==> config.mk <==
export PLATFORM = asap7
export DESIGN_NAME = i2s_tx_sink
export DESIGN_NICKNAME = d
export VERILOG_FILES = /design/src/rtl/audio_pkg.sv /design/src/rtl/i2s_clock_gen.sv /design/src/rtl/i2s_tx_sink.sv
export SDC_FILE = /design/constraint.sdc
export NUM_CORES = 1
export LEC_CHECK = 0
export BUFFER_PORTS_ARGS = -buffer_cell BUFx2_ASAP7_75t_R
export CORE_MARGIN = 1.2
export CORE_UTILIZATION = 27
export CORNER = BC
export DETAILED_ROUTE_END_ITERATION = 6
export MAX_ROUTING_LAYER = M5
export PLACE_DENSITY_LB_ADDON = 0.2
export SLEW_MARGIN = 10
export SYNTH_ARGS = -nofsm -noshare
export SYNTH_HDL_FRONTEND = slang
export SYNTH_SLANG_ARGS = --single-unit
==> constraint.sdc <==
# times in ps, capacitances in fF
create_clock -name clk -period 460 [get_ports clk]
set_input_delay 92 -clock clk [delete_from_list [all_inputs] [get_ports clk]]
set_output_delay 92 -clock clk [all_outputs]
set_load 2 [all_outputs]
==> src/rtl/audio_pkg.sv <==
// Shared definitions for the audio output chain: capture FSM encoding and
// frame geometry helpers.
package audio_pkg;

    typedef logic [1:0] cap_state_t;

    localparam cap_state_t ST_WAIT  = 2'd0;
    localparam cap_state_t ST_ACK   = 2'd1;
    localparam cap_state_t ST_DRAIN = 2'd2;

    localparam int DEFAULT_DATA_WIDTH = 16;
    localparam int DEFAULT_CLK_DIV    = 4;

    // One I2S frame carries a left and a right slot of data_width bits each.
    function automatic int frame_len(input int data_width);
        return 2 * data_width;
    endfunction

endpackage

==> src/rtl/i2s_clock_gen.sv <==
// I2S bit/word clock generator: divides clk into BCLK, tracks the bit
// position within the frame and strobes on BCLK falling events.
module i2s_clock_gen
    import audio_pkg::*;
#(
    parameter int data_width = DEFAULT_DATA_WIDTH,
    parameter int clk_div    = DEFAULT_CLK_DIV
) (
    input  logic clk,
    input  logic reset,
    output logic o_bclk,
    output logic o_lrclk,
    output logic o_fall,
    output logic o_load
);

    localparam int FRAME = frame_len(data_width);
    localparam int BW    = $clog2(FRAME);
    localparam int DW    = $clog2(clk_div);

    localparam logic [DW-1:0] DIV_TC = DW'(clk_div - 1);
    localparam logic [BW-1:0] BIT_TC = BW'(FRAME - 1);
    localparam logic [BW-1:0] HALF   = BW'(data_width);

    logic [DW-1:0] r_div_cnt;
    logic [BW-1:0] r_bit_cnt;
    logic [BW-1:0] w_bit_nxt;
    logic          r_bclk;
    logic          r_lrclk;
    logic          w_tc;
    logic          w_fall;

    assign w_tc      = (r_div_cnt == DIV_TC);
    assign w_fall    = w_tc & r_bclk;
    assign w_bit_nxt = (r_bit_cnt == BIT_TC) ? '0 : r_bit_cnt + BW'(1);

    always_ff @(posedge clk) begin
        if (!reset) begin
            r_div_cnt <= '0;
            r_bit_cnt <= '0;
            r_bclk    <= 1'b0;
            r_lrclk   <= 1'b0;
        end else begin
            if (w_tc) begin
                r_div_cnt <= '0;
                r_bclk    <= ~r_bclk;
            end else begin
                r_div_cnt <= r_div_cnt + DW'(1);
            end
            // Word select and bit position only move on BCLK falling events.
            if (w_fall) begin
                r_bit_cnt <= w_bit_nxt;
                r_lrclk   <= (w_bit_nxt >= HALF);
            end
        end
    end

    assign o_bclk  = r_bclk;
    assign o_lrclk = r_lrclk;
    assign o_fall  = w_fall;
    // Load fires as bit_cnt becomes 1: the one-BCLK I2S data delay.
    assign o_load  = w_fall & (r_bit_cnt == '0);

endmodule

==> src/rtl/i2s_tx_sink.sv <==
// Terminal audio sink: captures mono samples over a valid/done handshake and
// transmits each as an I2S frame with the sample on both slots.
module i2s_tx_sink
    import audio_pkg::*;
#(
    parameter int data_width = DEFAULT_DATA_WIDTH,
    parameter int clk_div    = DEFAULT_CLK_DIV
) (
    input  logic                         clk,
    input  logic                         reset,
    input  logic signed [data_width-1:0] i_data,
    input  logic                         i_data_valid,
    output logic                         o_read_done,
    output logic                         o_bclk,
    output logic                         o_lrclk,
    output logic                         o_sdata,
    output logic                         o_underrun
);

    localparam int FRAME = frame_len(data_width);

    cap_state_t                  r_state;
    cap_state_t                  w_state_nxt;
    logic                        w_capture;
    logic                        w_ack;
    logic                        w_fall;
    logic                        w_load;
    logic                        r_full;
    logic signed [data_width-1:0] r_hold;
    logic signed [data_width-1:0] r_last;
    logic signed [data_width-1:0] w_sample;
    logic [FRAME-1:0]            r_shift;
    logic                        r_read_done;
    logic                        r_underrun;

    i2s_clock_gen #(
        .data_width (data_width),
        .clk_div    (clk_div)
    ) u_clock_gen (
        .clk     (clk),
        .reset   (reset),
        .o_bclk  (o_bclk),
        .o_lrclk (o_lrclk),
        .o_fall  (w_fall),
        .o_load  (w_load)
    );

    assign w_capture = (r_state == ST_WAIT) & ~r_full & i_data_valid;

    always_ff @(posedge clk) begin
        if (!reset) begin
            r_state <= ST_WAIT;
        end else begin
            r_state <= w_state_nxt;
        end
    end

    always_comb begin
        w_state_nxt = r_state;
        case (r_state)
            ST_WAIT:  if (w_capture) w_state_nxt = ST_ACK;
            ST_ACK:   w_state_nxt = ST_DRAIN;
            // Upstream registers its valid, so it may linger after the ack.
            ST_DRAIN: if (!i_data_valid) w_state_nxt = ST_WAIT;
            default:  w_state_nxt = ST_WAIT;
        endcase
    end

    always_comb begin
        w_ack = (r_state == ST_ACK);
    end

    assign w_sample = r_full ? r_hold : r_last;

    always_ff @(posedge clk) begin
        if (w_capture) begin
            r_hold <= i_data;
        end
    end

    always_ff @(posedge clk) begin
        if (!reset) begin
            r_full      <= 1'b0;
            r_last      <= '0;
            r_shift     <= '0;
            r_read_done <= 1'b0;
            r_underrun  <= 1'b0;
        end else begin
            r_read_done <= w_ack;
            r_underrun  <= w_load & ~r_full;
            // Capture needs an empty holding register, so it never collides
            // with the load draining a full one.
            if (w_capture) begin
                r_full <= 1'b1;
                r_last <= i_data;
            end else if (w_load) begin
                r_full <= 1'b0;
            end
            if (w_load) begin
                r_shift <= {w_sample, w_sample};
            end else if (w_fall) begin
                r_shift <= {r_shift[FRAME-2:0], 1'b0};
            end
        end
    end

    assign o_read_done = r_read_done;
    assign o_underrun  = r_underrun;
    assign o_sdata     = r_shift[FRAME-1];

endmodule

==> asap7_excerpts/config.mk <==
# From asap7/config.mk (excerpt)
# The design's config.mk overrides what is set with ?=.
export DONT_USE_CELLS          = *x1p*_ASAP7* *xp*_ASAP7*
export DONT_USE_CELLS          += SDF* ICG*
export IO_PLACER_H             ?= M4
export IO_PLACER_V             ?= M5
export PLACE_DENSITY ?= 0.60
export MIN_ROUTING_LAYER       ?= M2
export MIN_CLK_ROUTING_LAYER   ?= M4
export MAX_ROUTING_LAYER       ?= M7
==> asap7_excerpts/tech.lef <==
# From asap7/lef/asap7_tech_1x_201209.lef (excerpt)
LAYER M2
  TYPE ROUTING ;
  DIRECTION HORIZONTAL ;
  WIDTH 0.018 ;
  PITCH 0.045 0.036 ;
END M2
LAYER M3
  TYPE ROUTING ;
  DIRECTION VERTICAL ;
  PITCH 0.036 ;
  WIDTH 0.018 ;
END M3
LAYER M4
  TYPE ROUTING ;
  DIRECTION HORIZONTAL ;
  PITCH 0.048 ;
  WIDTH 0.024 ;
END M4
LAYER M5
  TYPE ROUTING ;
  DIRECTION VERTICAL ;
  PITCH 0.048 ;
  WIDTH 0.024 ;
END M5
LAYER M6
  TYPE ROUTING ;
  DIRECTION HORIZONTAL ;
  PITCH 0.064 ;
  WIDTH 0.032 ;
END M6
LAYER M7
  TYPE ROUTING ;
  DIRECTION VERTICAL ;
  PITCH 0.064 ;
  WIDTH 0.032 ;
  TYPE ROUTING ;
  DIRECTION VERTICAL ;
END M7
# From asap7/lef/asap7sc7p5t_28_R_1x_220121a.lef (excerpt)
SITE asap7sc7p5t
  CLASS CORE ;
  SIZE 0.054 BY 0.270 ;
END asap7sc7p5t
==> asap7_excerpts/setRC.tcl <==
# From asap7/setRC.tcl (excerpt)
# Resistance in kohm and capacitance in fF, per um of wire. Final timing uses extracted values instead.
set_layer_rc -layer M2 -resistance 4.62311E-02 -capacitance 1.84542E-01
set_layer_rc -layer M3 -resistance 3.63251E-02 -capacitance 1.53955E-01
set_layer_rc -layer M4 -resistance 2.03083E-02 -capacitance 1.89434E-01
set_layer_rc -layer M5 -resistance 1.93005E-02 -capacitance 1.71593E-01
set_layer_rc -layer M6 -resistance 1.18619E-02 -capacitance 1.76146E-01
set_layer_rc -layer M7 -resistance 1.25311E-02 -capacitance 1.47030E-01
set_wire_rc -signal -resistance 3.23151E-02 -capacitance 1.73323E-01
set_wire_rc -clock -resistance 5.13971E-02 -capacitance 1.44549E-01
==> asap7_excerpts/cells.lib <==
/* Excerpt of the cell library that the flow read, with its values unchanged. Cells: for some kinds
   of gate, the type with the most instances after synthesis of run 1. It also covers part of the
   worst setup path after layout of run 1. Delay tables are given for some arcs of that path. Where
   several tables fit an arc's edges, the slowest sets its delay; tables that set no delay on this
   path are left out. All files have the units and conditions of the first. Other cells, attributes
   and tables are omitted. */
/* asap7/lib/NLDM/asap7sc7p5t_INVBUF_RVT_FF_nldm_220122.lib.gz */
library (asap7sc7p5t_INVBUF_RVT_FF_nldm_211120) {
  delay_model : table_lookup;
  capacitive_load_unit (1,ff);
  leakage_power_unit : "1pW";
  time_unit : "1ps";
  voltage_unit : "1V";
  input_threshold_pct_fall : 50;
  input_threshold_pct_rise : 50;
  nom_temperature : 0;
  nom_voltage : 0.77;
  output_threshold_pct_fall : 50;
  output_threshold_pct_rise : 50;
  slew_lower_threshold_pct_fall : 10;
  slew_lower_threshold_pct_rise : 10;
  slew_upper_threshold_pct_fall : 90;
  slew_upper_threshold_pct_rise : 90;
  operating_conditions (PVT_0P77V_0C) {
    process : 1;
    temperature : 0;
    voltage : 0.77;
  }
  cell (INVx1_ASAP7_75t_R) {
    area : 0.04374;
    leakage_power () {
      value : 32.6162;
    }
    pin (Y) {
      direction : output;
      function : "!A";
      max_capacitance : 46.08;
    }
    pin (A) {
      direction : input;
      capacitance : 0.683716;
    }
  }
}
/* asap7/lib/NLDM/asap7sc7p5t_OA_RVT_FF_nldm_211120.lib.gz */
library (asap7sc7p5t_OA_RVT_FF_nldm_211120) {
  lu_table_template (delay_template_7x7_x1) {
    variable_1 : input_net_transition;
    variable_2 : total_output_net_capacitance;
  }
  cell (OA211x2_ASAP7_75t_R) {
    area : 0.11664;
    leakage_power () {
      value : 109.87;
    }
    pin (Y) {
      direction : output;
      function : "(A1 * B * C) + (A2 * B * C)";
      max_capacitance : 92.16;
      timing () {
        related_pin : "B";
        timing_sense : positive_unate;
        timing_type : combinational;
        when : "(A1 * A2 * C)";
        cell_fall (delay_template_7x7_x1) {
          index_1 ("5, 10, 20, 40, 80, 160, 320");
          index_2 ("1.44, 2.88, 5.76, 11.52, 23.04, 46.08, 92.16");
          values ( \
            "25.5709, 28.4498, 33.0229, 40.6906, 54.6497, 81.6411, 135.344", \
            "27.1545, 30.0301, 34.6137, 42.2793, 56.2518, 83.2508, 136.919", \
            "30.2822, 33.1619, 37.7473, 45.4664, 59.4371, 86.4662, 140.152", \
            "37.2423, 40.0897, 44.6696, 52.339, 66.1468, 93.1346, 146.809", \
            "48.6831, 51.7503, 56.5542, 64.3494, 78.3568, 105.297, 158.872", \
            "65.2794, 68.6959, 73.9071, 82.1731, 96.3258, 123.216, 176.919", \
            "90.0987, 93.9446, 99.7867, 108.586, 123.282, 150.49, 204.032" \
          );
        }
      }
    }
    pin (A1) {
      direction : input;
      capacitance : 0.541166;
    }
    pin (A2) {
      direction : input;
      capacitance : 0.570419;
    }
    pin (B) {
      direction : input;
      capacitance : 0.437017;
    }
    pin (C) {
      direction : input;
      capacitance : 0.447261;
    }
  }
}
/* asap7/lib/NLDM/asap7sc7p5t_SIMPLE_RVT_FF_nldm_211120.lib.gz */
library (asap7sc7p5t_SIMPLE_RVT_FF_nldm_250407) {
  lu_table_template (delay_template_7x7) {
    variable_1 : input_net_transition;
    variable_2 : total_output_net_capacitance;
  }
  cell (AND5x2_ASAP7_75t_R) {
    area : 0.2916;
    pin (Y) {
      direction : output;
      function : "(A * B * C * D * E)";
      max_capacitance : 368.64;
      timing () {
        related_pin : "B";
        timing_sense : positive_unate;
        timing_type : combinational;
        cell_fall (delay_template_7x7) {
          index_1 ("5, 10, 20, 40, 80, 160, 320");
          index_2 ("5.76, 11.52, 23.04, 46.08, 92.16, 184.32, 368.64");
          values ( \
            "22.2297, 29.2141, 42.7194, 69.535, 123.037, 229.996, 443.92", \
            "23.947, 30.9421, 44.4472, 71.2629, 124.761, 231.742, 445.645", \
            "27.3062, 34.3134, 47.8256, 74.647, 128.152, 235.13, 448.989", \
            "32.9379, 40.0184, 53.5414, 80.3665, 133.883, 240.866, 454.77", \
            "40.8695, 48.0672, 61.651, 88.5017, 142.058, 249.051, 462.917", \
            "52.0487, 59.5006, 73.1116, 99.961, 153.576, 260.496, 474.432", \
            "68.1173, 76.0182, 89.9039, 116.668, 170.16, 277.222, 491.034" \
          );
        }
      }
    }
    pin (A) {
      direction : input;
      capacitance : 1.08663;
    }
    pin (B) {
      direction : input;
      capacitance : 1.0386;
    }
    pin (C) {
      direction : input;
      capacitance : 1.07039;
    }
    pin (D) {
      direction : input;
      capacitance : 1.03709;
    }
    pin (E) {
      direction : input;
      capacitance : 1.02537;
    }
  }
}
/* asap7/lib/NLDM/asap7sc7p5t_SEQ_RVT_FF_nldm_220123.lib */
library (asap7sc7p5t_SEQ_RVT_FF_nldm_220123) {
  cell (DFFHQNx1_ASAP7_75t_R) {
    area : 0.2916;
    leakage_power () {
      value : 150.698;
    }
    pin (QN) {
      direction : output;
      function : "IQN";
      max_capacitance : 46.08;
    }
    pin (CLK) {
      direction : input;
      capacitance : 0.52201;
    }
    pin (D) {
      direction : input;
      capacitance : 0.62135;
    }
    ff (IQN,IQNN) {
      clocked_on : "CLK";
      next_state : "!D";
    }
  }
}
# Use of the excerpt's cells after synthesis of run 1
[synth_cell_usage]
columns = ["lib_cell", "n", "total_area_um2"]
rows = [
  ["DFFHQNx1", 77, 22.453],
  ["OA211x2", 63, 7.348],
  ["INVx1", 54, 2.362],
  ["AND5x2", 1, 0.292],
  ["other types (21)", 188, 17.277],
  ["all cells", 383, 49.732],
]

# Worst setup path after layout of run 1, arc by arc
# With extracted wires. A load is pins plus wire; the timer also models wire resistance, so a delay can differ from the table's value at that load.
[layout_launch]
path_kind = "flip-flop to flip-flop"
launch_clock_arrival_ps = 46.2
[layout_path_arcs]
columns = ["lib_cell", "arc", "edge_in_out", "wire_delay_in_ps", "input_transition_ps", "output_load_fF", "arc_delay_ps"]
rows = [
  ["DFFHQNx1", "CLK to QN", "rise to fall", 0.0, 17.1, 5.82, 53.7],
  ["AND5x2", "B to Y", "fall to fall", 0.8, 39.6, 51.36, 71.5],
  ["OA211x2", "B to Y", "fall to fall", 24.7, 165.0, 2.22, 67.8],
  ["OR3x1", "B to Y", "fall to fall", 0.5, 17.9, 0.51, 21.3],
  ["OA211x2", "B to Y", "fall to fall", 0.0, 10.7, 0.83, 26.2],
]
[layout_capture]
t_arrival_ps = 312.8
required_time_ps = 505.0
setup_slack_ps = 192.2

==> impl_summary.log, run 1 <==
INFO  metric fin_setup_tns = 0 ps
INFO  metric timing.final.max_slew_violations = 0
INFO  metric final_layout_size_suffix_gt1_share = 33.5%
INFO  metric clock-root-buffer = BUFx4
INFO  metric final_common_cell = DFFHQNx1
INFO  metric final-setup-viol-count = 0
INFO  metric cts.repair_timing.setup_buffer_count = 0
INFO  metric post_cts_resize_count = 0
INFO  metric synth_flop_cell = DFFHQNx1
INFO  metric vias_per_cell = 6.08
INFO  metric achievable-frequency = 3.73 GHz
INFO  metric clkLatencyLatePin = 48 ps
INFO  metric io-pin-count = 24
INFO  metric synth.lib_cells_used.distinct = 25
INFO  metric vdd_ir_drop_max = 1.69 mV
INFO  metric critical_path.max_stage_delay = 72 ps
INFO  metric cp.required = 505 ps
INFO  metric placeableCoreArea = 179 µm²
INFO  metric finalCoreUtilization = 30.1%
INFO  metric most-common-layout-cells = DFFHQNx1 (77), OA211x2 (63), INVx1 (54)
INFO  metric synth_seq_cells = 77
INFO  metric powerDensity = 10700 nW/µm²
INFO  metric maxCapViolations = 0
INFO  metric netlist.top_cell.by_area = DFFHQNx1
INFO  metric total_leakage_power = 31.0 nW
INFO  metric timing.setup.critical_path_class = register to register
INFO  metric status = completed
INFO  metric power = 0.572 mW
INFO  metric max_slew.worst_pin.slew = 266 ps
INFO  metric cts_buffers = 9
INFO  metric number_of_antenna_cells_inserted = 0
INFO  metric hold_viol_final = 0
INFO  metric grt_max_degree = 67
INFO  metric synth-async-reset-ratio = 0%
INFO  metric fin_nets = 408
INFO  metric syn-instance-count = 383
INFO  metric synth.avg_cell_area = 0.130 µm²
INFO  metric globalplace.congestion = 0.524
INFO  metric post_synthesis_net_count = 402
INFO  metric dp_hpwl = 467 µm
INFO  metric antenna_violating_nets_post_route = 0
INFO  metric chipHeight = 16.0 µm
INFO  metric port_buffers = 23
INFO  metric timing.critical_path.arrival = 313 ps
INFO  metric flow.area_growth_from_synthesis = 7.97%
INFO  metric rows = 49
INFO  metric place_ws = 174 ps
INFO  metric detail_route.first_pass.iterations = 3
INFO  metric synthDominantCellAreaShare = 45.1%
INFO  metric num_vias = 2992
INFO  metric track_usage = 5.02%
INFO  metric drc = 0
INFO  metric cp_slowest_cell = AND5x2
INFO  metric rsz_0062_raised_after_global_routing = no
INFO  metric routed_wire_length_per_instance = 1.62 µm
INFO  metric clockBufferDepth = 2
INFO  metric synth_seq_area_share = 45.1%
INFO  metric skew = 3.59 ps
INFO  metric tritoncts = done
INFO  metric worstPathCellList = AND5x2, OA211x2, OR3x1, OA211x2
INFO  metric cts.hold.buffers_added = 0
INFO  metric min_path_cells = 2
INFO  metric netlist_area = 49.7 µm²
INFO  metric timing.slew.headroom = 16.8%
INFO  metric start_util = 27.8%
INFO  metric wl = 797 µm
INFO  metric min_path_type = register to register
INFO  metric htree_levels = 3
INFO  metric die-area = 255 µm²
INFO  metric fin_cells = 492
INFO  metric post-place-cells = 476
INFO  metric worst_r2r_path_depth = 4
INFO  metric most_numerous_cell_on_the_critical_path = OA211x2
INFO  metric synth_warnings = 1
INFO  metric critPathLaunchType = register
INFO  metric finalCritPeriodShare = 58.2%
INFO  metric cp-end-kind = register
INFO  metric die_w = 16.0 µm
INFO  metric cts_sink_count = 77
INFO  metric grt_pass1_vias = 2841
INFO  metric netlist_top_cells_area = DFFHQNx1 (45%), OA211x2 (15%), NAND2x1 (8.8%)
INFO  metric cts.reportedPaths.clkPinSlew = 19 ps
INFO  metric drt-initial-drc-count = 66
INFO  metric fin_ws = 192 ps
INFO  metric grt_pass1_wl = 1320 µm
INFO  metric finalCriticalPeriod = 268 ps
INFO  metric crit_path_max_fanout = 49
INFO  metric grt-ovfl-total = 0
## worst paths after layout
| kind | from | to | slack [ps] |
|---|---|---|---|
| max | u_clock_gen.r_bit_cnt[0]$_SDFFE_PN0P_ | r_shift[10]$_SDFFE_PN0P_ | 192 |
| min | r_state[0]$_SDFFE_PN0P_ | o_read_done$_SDFF_PN0_ | 43 |
| max reg2reg | u_clock_gen.r_bit_cnt[0]$_SDFFE_PN0P_ | r_shift[10]$_SDFFE_PN0P_ | 192 |
| min reg2reg | r_state[0]$_SDFFE_PN0P_ | o_read_done$_SDFF_PN0_ | 43 |
## flip-flops by register name, indices dropped and copies added (netlist names), 2 cells and up
name and cells:
u_clock_gen.r_bit_cnt 4, r_last 16, r_shift 32, r_hold 16, u_clock_gen.r_div_cnt 2, r_state 2
## layer usage
metal	wire length, µm	global-route usage, %
M2	391	9.35
M3	350	6.90
M4	32	1.30
M5	22	1.39
M6	0	-
M7	0	-
## cells in the mapped netlist, types with 2 or more instances
master / number
BUFx4f: 3
OA211x2: 63
AO21x1: 3
NAND2x1: 50
OA21x2: 16
BUFx2: 16
INVx1: 54
NOR2x1: 33
BUFx3: 8
DFFHQNx1: 77
AND3x1: 5
XNOR2x2: 2
OR3x1: 33
AND2x2: 8
OAI21x1: 2
## per-stage QoR
step                      hold slack (ps)  area [µm²]
after global routing                 44.0        53.7
final                                42.6        53.7
after floorplan                      42.5        49.7
after CTS                            42.5        53.7
after detailed placement             44.1        51.9
after global placement               43.9        51.9
## area by class of cell
| type | count | area, µm² |
|---|---|---|
| fill | 875 | 125 |
| sequential | 77 | 22.5 |
| multi-input combinational | 223 | 22.4 |
| tap | 98 | 2.86 |
| inverter | 54 | 2.36 |
| timing repair buffer | 24 | 1.76 |
| clock buffer | 14 | 1.69 |
| clock inverter | 2 | 0.146 |
## report_power, final
part	internal, mW	switching [mW]	leakage [nW]
combinational	0.0507	0.0415	17.2
sequential	0.283	0.0163	12.3
clock	0.0912	0.0896	1.46
total	0.425	0.147	31.0
## worst max-delay path, delay by kind of cell, from the launching register on
kind,cells,cell delay [ps]
AO/OA/AOI/OAI,2,94
flip-flops,1,54
AND/OR/NAND/NOR,2,93
## cells by family (layout without fill, tap and decap cells)
group | Yosys count | in the layout | synth area share (%)
simple gates | 135 | 135 | 24.6
compound gates | 85 | 85 | 19.3
buf+inv | 83 | 94 | 10.0
flops | 77 | 77 | 45.1
xor+xnor | 3 | 3 | 0.967
Note: power is estimated with default switching activity, not from simulation.
==> inputs of run 2 (changes only) <==
- ABC_AREA: default -> 1
- clock period: 460 -> 270 ps (I/O delays scaled with it)
==> run 2 against run 1 <==
Compared with the run above:
- final cell count up 3.7%
- via count up 0.50%
- critical path type unchanged
- synthesized area up 2.3%
- fmax up 38%
- largest power group unchanged
- non-clock buffer count up 7
- sequential power up 69%
==> impl_summary.log, run 2 <==
INFO  metric critPathLaunchType = register
INFO  metric timing.final.max_slew_violations = 0
INFO  metric cts_sink_count = 77
INFO  metric final_layout_size_suffix_gt1_share = 30.5%
INFO  metric synth_seq_cells = 77
INFO  metric start_util = 27.6%
INFO  metric achievable-frequency = 5.15 GHz
INFO  metric powerDensity = 16800 nW/µm²
INFO  metric cts.reportedPaths.clkPinSlew = 18 ps
INFO  metric clkLatencyLatePin = 47 ps
INFO  metric synth_commonest_cells = DFFHQNx1 (77), AO21x1 (67), AOI21x1 (51), NOR2x1 (37), INVx1 (34)
INFO  metric synth_warnings = 1
INFO  metric clock-root-buffer = BUFx4
INFO  metric rows = 50
INFO  metric clockBufferDepth = 2
INFO  metric vias_per_cell = 5.90
INFO  metric die_w = 16.1 µm
INFO  metric track_usage = 5.23%
INFO  metric io-pin-count = 24
INFO  metric dp_hpwl = 543 µm
INFO  metric detail_route.first_pass.iterations = 3
INFO  metric final_cell_area = 55.6 µm²
INFO  metric timing.setup.critical_path_class = register to register
INFO  metric drc = 0
INFO  metric worst_r2r_path_depth = 5
INFO  metric cp-end-kind = register
INFO  metric min_path_type = input pin to register
INFO  metric number_of_antenna_cells_inserted = 0
INFO  metric netlist_top_cells_area = DFFHQNx1 (44%), AOI21x1 (12%), AO21x1 (12%)
INFO  metric netlist.top_cell.by_area = DFFHQNx1
INFO  metric r2r_start = u_clock_gen.r_bit_cnt[3]$_SDFFE_PN0P_
INFO  metric post_synthesis_net_count = 406
INFO  metric hold_viol_final = 0
INFO  metric port_buffers = 23
INFO  metric skew = 2.85 ps
INFO  metric drt-initial-drc-count = 49
INFO  metric timing.slew.headroom = 78.1%
INFO  metric netlist_area = 50.9 µm²
INFO  metric fin_nets = 424
INFO  metric fin_ws = 75.8 ps
INFO  metric antenna_violating_nets_post_route = 0
INFO  metric globalplace.congestion = 0.548
INFO  metric finalCritPeriodShare = 71.9%
INFO  metric num_vias = 3007
INFO  metric flow.area_growth_from_synthesis = 9.31%
INFO  metric total_cell_area_at_the_placement_stage = 53.9 µm²
INFO  metric total_leakage_power = 33.1 nW
INFO  metric die-area = 260 µm²
INFO  metric worstSetupEndpoint = r_shift[26]$_SDFFE_PN0P_
INFO  metric maxCapViolations = 0
INFO  metric synth_seq_area_share = 44.1%
INFO  metric crit_path_max_fanout = 37
INFO  metric synth-async-reset-ratio = 0%
INFO  metric grt_pass1_vias = 2869
INFO  metric max_flop_register = r_shift
INFO  metric cts.repair_timing.setup_buffer_count = 0
INFO  metric top_regs = r_shift: 32 flops, r_hold: 16 flops, r_last: 16 flops
INFO  metric largest_register_ffs = 32
INFO  metric synth.lib_cells_used.distinct = 24
INFO  metric tritoncts = done
INFO  metric timing.hold.ws = 30.4 ps
INFO  metric fin_setup_tns = 0 ps
INFO  metric vdd_ir_drop_max = 3.36 mV
INFO  metric grt_max_degree = 39
INFO  metric synth.avg_cell_area = 0.131 µm²
INFO  metric final-setup-viol-count = 0
INFO  metric place_ws = 77.4 ps
INFO  metric cts.hold.buffers_added = 0
INFO  metric timing.critical_path.arrival = 232 ps
INFO  metric routed_wire_length_per_instance = 1.58 µm
INFO  metric synthDominantCellAreaShare = 44.1%
INFO  metric max_slew.worst_pin.slew = 70.2 ps
INFO  metric yosysMostFrequentCell = DFFHQNx1
INFO  metric chipHeight = 16.1 µm
INFO  metric crit_start = u_clock_gen.r_bit_cnt[3]$_SDFFE_PN0P_
INFO  metric final_common_cell = DFFHQNx1
INFO  metric grt-ovfl-total = 0
INFO  metric placeableCoreArea = 184 µm²
INFO  metric grt_pass1_wl = 1360 µm
INFO  metric cp.required = 308 ps
INFO  metric syn-instance-count = 387
INFO  metric critical_path.reg2reg.endpoint = r_shift[26]$_SDFFE_PN0P_
INFO  metric rsz_0062_raised_after_global_routing = no
INFO  metric post_cts_resize_count = 0
INFO  metric cts_buffers = 9
INFO  metric htree_levels = 3
INFO  metric synth_flop_cell = DFFHQNx1
INFO  metric most-common-layout-cells = DFFHQNx1 (77), AO21x1 (67), AOI21x1 (51)
INFO  metric setup.reg_to_reg.worst_slack = 76 ps
INFO  metric status = completed
INFO  metric finalCriticalPeriod = 194 ps
INFO  metric finalCoreUtilization = 30.2%
INFO  metric wl = 808 µm
==> run 2: cell count changes in the layout (fill, tap and decap cells not counted), sizes merged, moves of 5 or more <==
cell	change
OA211	-63
AND2	+12
NAND2	-42
OR2	+29
BUF	+9
AOI21	+50
OA21	+5
OR3	-33
AO21	+64
NOR2	+6
INV	-18
==> run 2: cell families (layout without fill, tap and decap cells) <==
group                  Yosys count  in the layout  synth area share, %
buffers and inverters           62             85                 8.14
AND/OR/NAND/NOR                105            105                 19.2
flip-flops                      77             77                 44.1
AO/OA/AOI/OAI                  143            143                 28.5
==> run 2: worst min-delay path by stage <==
stage / from / to / cells past startpoint
after floorplan: r_state[0]$_SDFFE_PN0P_ / o_read_done$_SDFF_PN0_ / 2
after global placement: r_state[0]$_SDFFE_PN0P_ / o_read_done$_SDFF_PN0_ / 2
after detailed placement: r_state[0]$_SDFFE_PN0P_ / o_read_done$_SDFF_PN0_ / 2
after CTS: i_data[2] / r_hold[2]$_DFFE_PP_ / 3
after global routing: i_data[2] / r_hold[2]$_DFFE_PP_ / 3
final: i_data[2] / r_hold[2]$_DFFE_PP_ / 3
==> run 2: layout make-up <==
cell class | count | area, µm²
Clock buffer | 16 | 1.68
Fill cell | 892 | 129
Inverter | 38 | 1.74
Multi-Input combinational cell | 248 | 24.3
Sequential cell | 77 | 22.5
Tap cell | 100 | 2.92
Timing Repair Buffer | 31 | 2.55
==> run 2: power by group <==
part           internal (mW)  switching (mW)
clock                  0.141           0.144
combinational         0.0657          0.0782
sequential             0.487          0.0183
total                  0.693           0.241
==> run 2: metal layers <==
metal | global-route usage (%) | wire length [µm] | part of all wire [%]
M7 | - | 0 | 0
M6 | - | 0 | 0
M5 | 2.11 | 31 | 3.8
M4 | 0.852 | 22 | 2.7
M3 | 6.72 | 342 | 42
M2 | 10.2 | 412 | 51
==> run 2: worst max-delay path: stages, from the launching register on <==
cell	delay, ps
DFFHQNx1	48
NAND3x1	28
NOR2x2	27
BUFx6f	26
OR2x2	29
AOI21x1	8
==> run 2: metrics by stage <==
| stage | cells | power (mW) |
|---|---|---|
| after floorplan | 387 | 0.649 |
| after global placement | 494 | 0.665 |
| after detailed placement | 494 | 0.666 |
| after CTS | 510 | 0.943 |
| after global routing | 510 | 0.962 |
| final | 510 | 0.934 |
==> inputs of run 3 (changes only) <==
- clock period: 270 -> 200 ps (I/O delays scaled with it)
==> run 3 against run 2 <==
Compared with the run above:
- wire length rose by 1.1%
- clock skew is 0.75 ps higher
- non-clock buffer count up 3
- flip-flop and latch count unchanged
- worst hold slack worse by 15 ps
- clock power increased by 27%
- power increased by 33%
- via count down 0.70%
- register-to-register slack lost 51 ps
==> impl_summary.log, run 3 (same netlist as run 2, synthesis figures left out) <==
INFO  metric status = completed
INFO  metric hold_path.startpoint = reset
INFO  metric timing.slew.headroom = 76.2%
INFO  metric achievable-frequency = 5.68 GHz
INFO  metric timing.hold.ws = 15.8 ps
INFO  metric max_flop_register = r_shift
INFO  metric multiInputGateArea = 24.3 µm²
INFO  metric final_layout_size_suffix_gt1_share = 31.0%
INFO  metric cp.required = 160 ps
INFO  metric start_util = 27.6%
INFO  metric grt_pass1_vias = 2985
INFO  metric min_path_type = input pin to register
INFO  metric most-common-layout-cells = DFFHQNx1 (77), AO21x1 (67), AOI21x1 (51)
INFO  metric largest_register_ffs = 32
INFO  metric timing.critical_path.arrival = 136 ps
INFO  metric globalplace.congestion = 0.542
INFO  metric timing.setup.critical_path_class = register to primary output
INFO  metric critPathLaunchType = register
INFO  metric top_regs = r_shift: 32 flops, r_hold: 16 flops, r_last: 16 flops
INFO  metric grt_pass1_wl = 1390 µm
INFO  metric tritoncts = done
INFO  metric rsz_0062_raised_after_global_routing = no
INFO  metric grt-ovfl-total = 0
INFO  metric htree_levels = 3
INFO  metric cts_sink_count = 77
INFO  metric io-pin-count = 24
INFO  metric worst_r2r_path_depth = 5
INFO  metric final_common_cell = DFFHQNx1
INFO  metric routed_wire_length_per_instance = 1.59 µm
INFO  metric track_usage = 5.33%
INFO  metric powerDensity = 22200 nW/µm²
INFO  metric clkLatencyLatePin = 47 ps
INFO  metric number_of_antenna_cells_inserted = 0
INFO  metric drc = 0
INFO  metric wl = 817 µm
INFO  metric holdPathEnd = u_clock_gen.o_lrclk$_SDFFE_PN0P_
INFO  metric regArea = 22.5 µm²
INFO  metric fin_setup_tns = 0 ps
INFO  metric cts.reportedPaths.clkPinSlew = 19 ps
INFO  metric die-area = 260 µm²
INFO  metric min_path_cells = 3
INFO  metric dp_hpwl = 567 µm
INFO  metric post_cts_resize_count = 0
INFO  metric antenna_violating_nets_post_route = 0
INFO  metric hold_viol_final = 0
INFO  metric clock-root-buffer = BUFx4
INFO  metric timing.final.max_slew_violations = 0
INFO  metric chipHeight = 16.1 µm
INFO  metric cts.repair_timing.setup_buffer_count = 0
INFO  metric max_slew.worst_pin.slew = 76.1 ps
INFO  metric finalCriticalPeriod = 176 ps
INFO  metric flow.area_growth_from_synthesis = 9.71%
INFO  metric clockBufferDepth = 2
INFO  metric skew = 3.60 ps
INFO  metric die_w = 16.1 µm
INFO  metric setup.reg_to_reg.worst_slack = 25 ps
INFO  metric final-setup-viol-count = 0
INFO  metric fin_nets = 427
INFO  metric critical_path.reg2reg.endpoint = r_shift[26]$_SDFFE_PN0P_
INFO  metric crit_path_max_fanout = 3
INFO  metric drt-initial-drc-count = 32
INFO  metric total_leakage_power = 33.5 nW
INFO  metric maxCapViolations = 0
INFO  metric finalCritPeriodShare = 88.0%
INFO  metric cts_buffers = 9
INFO  metric r2r_start = u_clock_gen.r_bit_cnt[1]$_SDFFE_PN0P_
INFO  metric rows = 50
INFO  metric vdd_ir_drop_max = 4.06 mV
INFO  metric placeableCoreArea = 184 µm²
INFO  metric grt_max_degree = 48
INFO  metric final.fill_count = 863
INFO  metric cts.hold.buffers_added = 0
INFO  metric port_buffers = 23
INFO  metric cp-end-kind = primary output
INFO  metric vias_per_cell = 5.82
INFO  metric detail_route.first_pass.iterations = 3
INFO  metric num_vias = 2986
-- run 3: changes by cell type in the layout (fill, tap and decap cells not counted) --
cell and change:
BUFx2 -3, INVx3 +3, BUFx6f +1, BUFx4f +1, BUFx3 +2, BUFx12 -1
-- run 3: worst max-delay path by stage --
stage	startpoint	end	cells after the start
2_1_floorplan	u_clock_gen.r_bit_cnt[3]$_SDFFE_PN0P_	r_shift[16]$_SDFFE_PN0P_	6
3_3_place_gp	u_clock_gen.r_bit_cnt[3]$_SDFFE_PN0P_	r_shift[16]$_SDFFE_PN0P_	5
3_5_place_dp	u_clock_gen.r_bit_cnt[1]$_SDFFE_PN0P_	r_shift[16]$_SDFFE_PN0P_	5
4_1_cts	u_clock_gen.o_lrclk$_SDFFE_PN0P_	o_lrclk	2
5_1_grt	u_clock_gen.o_lrclk$_SDFFE_PN0P_	o_lrclk	2
6_report	u_clock_gen.o_lrclk$_SDFFE_PN0P_	o_lrclk	2
-- run 3: worst max-delay path, cell delays in order, from the launching register on --
cell      delay, ps
DFFHQNx1         51
INVx1            17
BUFx2            20
-- run 3: through the flow --
step / instances / cell area (µm²) / utilization [%] / power, mW / worst slack (ps)
after floorplan: 387 / 50.9 / - / 0.877 / 46.8
after global placement: 497 / 54.3 / 29.4 / 0.900 / 31.5
after detailed placement: 497 / 54.3 / 29.4 / 0.901 / 31.6
after CTS: 513 / 55.8 / 30.3 / 1.25 / 22.0
after global routing: 513 / 55.8 / 30.3 / 1.28 / 16.8
final: 513 / 55.8 / 30.3 / 1.24 / 24.1
-- run 3: per-layer routing --
metal,share of wire [%],wire (µm),global-route usage (%)
M4,2.2,18,0.882
M5,4.4,36,2.22
M7,0,0,-
M6,0,0,-
M3,45,368,7.28
M2,48,394,9.81
-- run 3: power by group --
group	leakage [nW]	internal (mW)	switching [mW]	total, mW
clock	1.14	0.157	0.206	0.363
sequential	12.5	0.656	0.0255	0.682
combinational	19.9	0.0892	0.106	0.195
-- run 3: area by class of cell --
class / instances / share of cell area [%]
clock buffers: 13 / 2.40
clock inverters: 3 / 0.392
inverters: 38 / 3.11
multi-input cells: 248 / 43.5
flip-flops and latches: 77 / 40.2
well taps: 100 / 5.22
repair buffers: 34 / 5.14
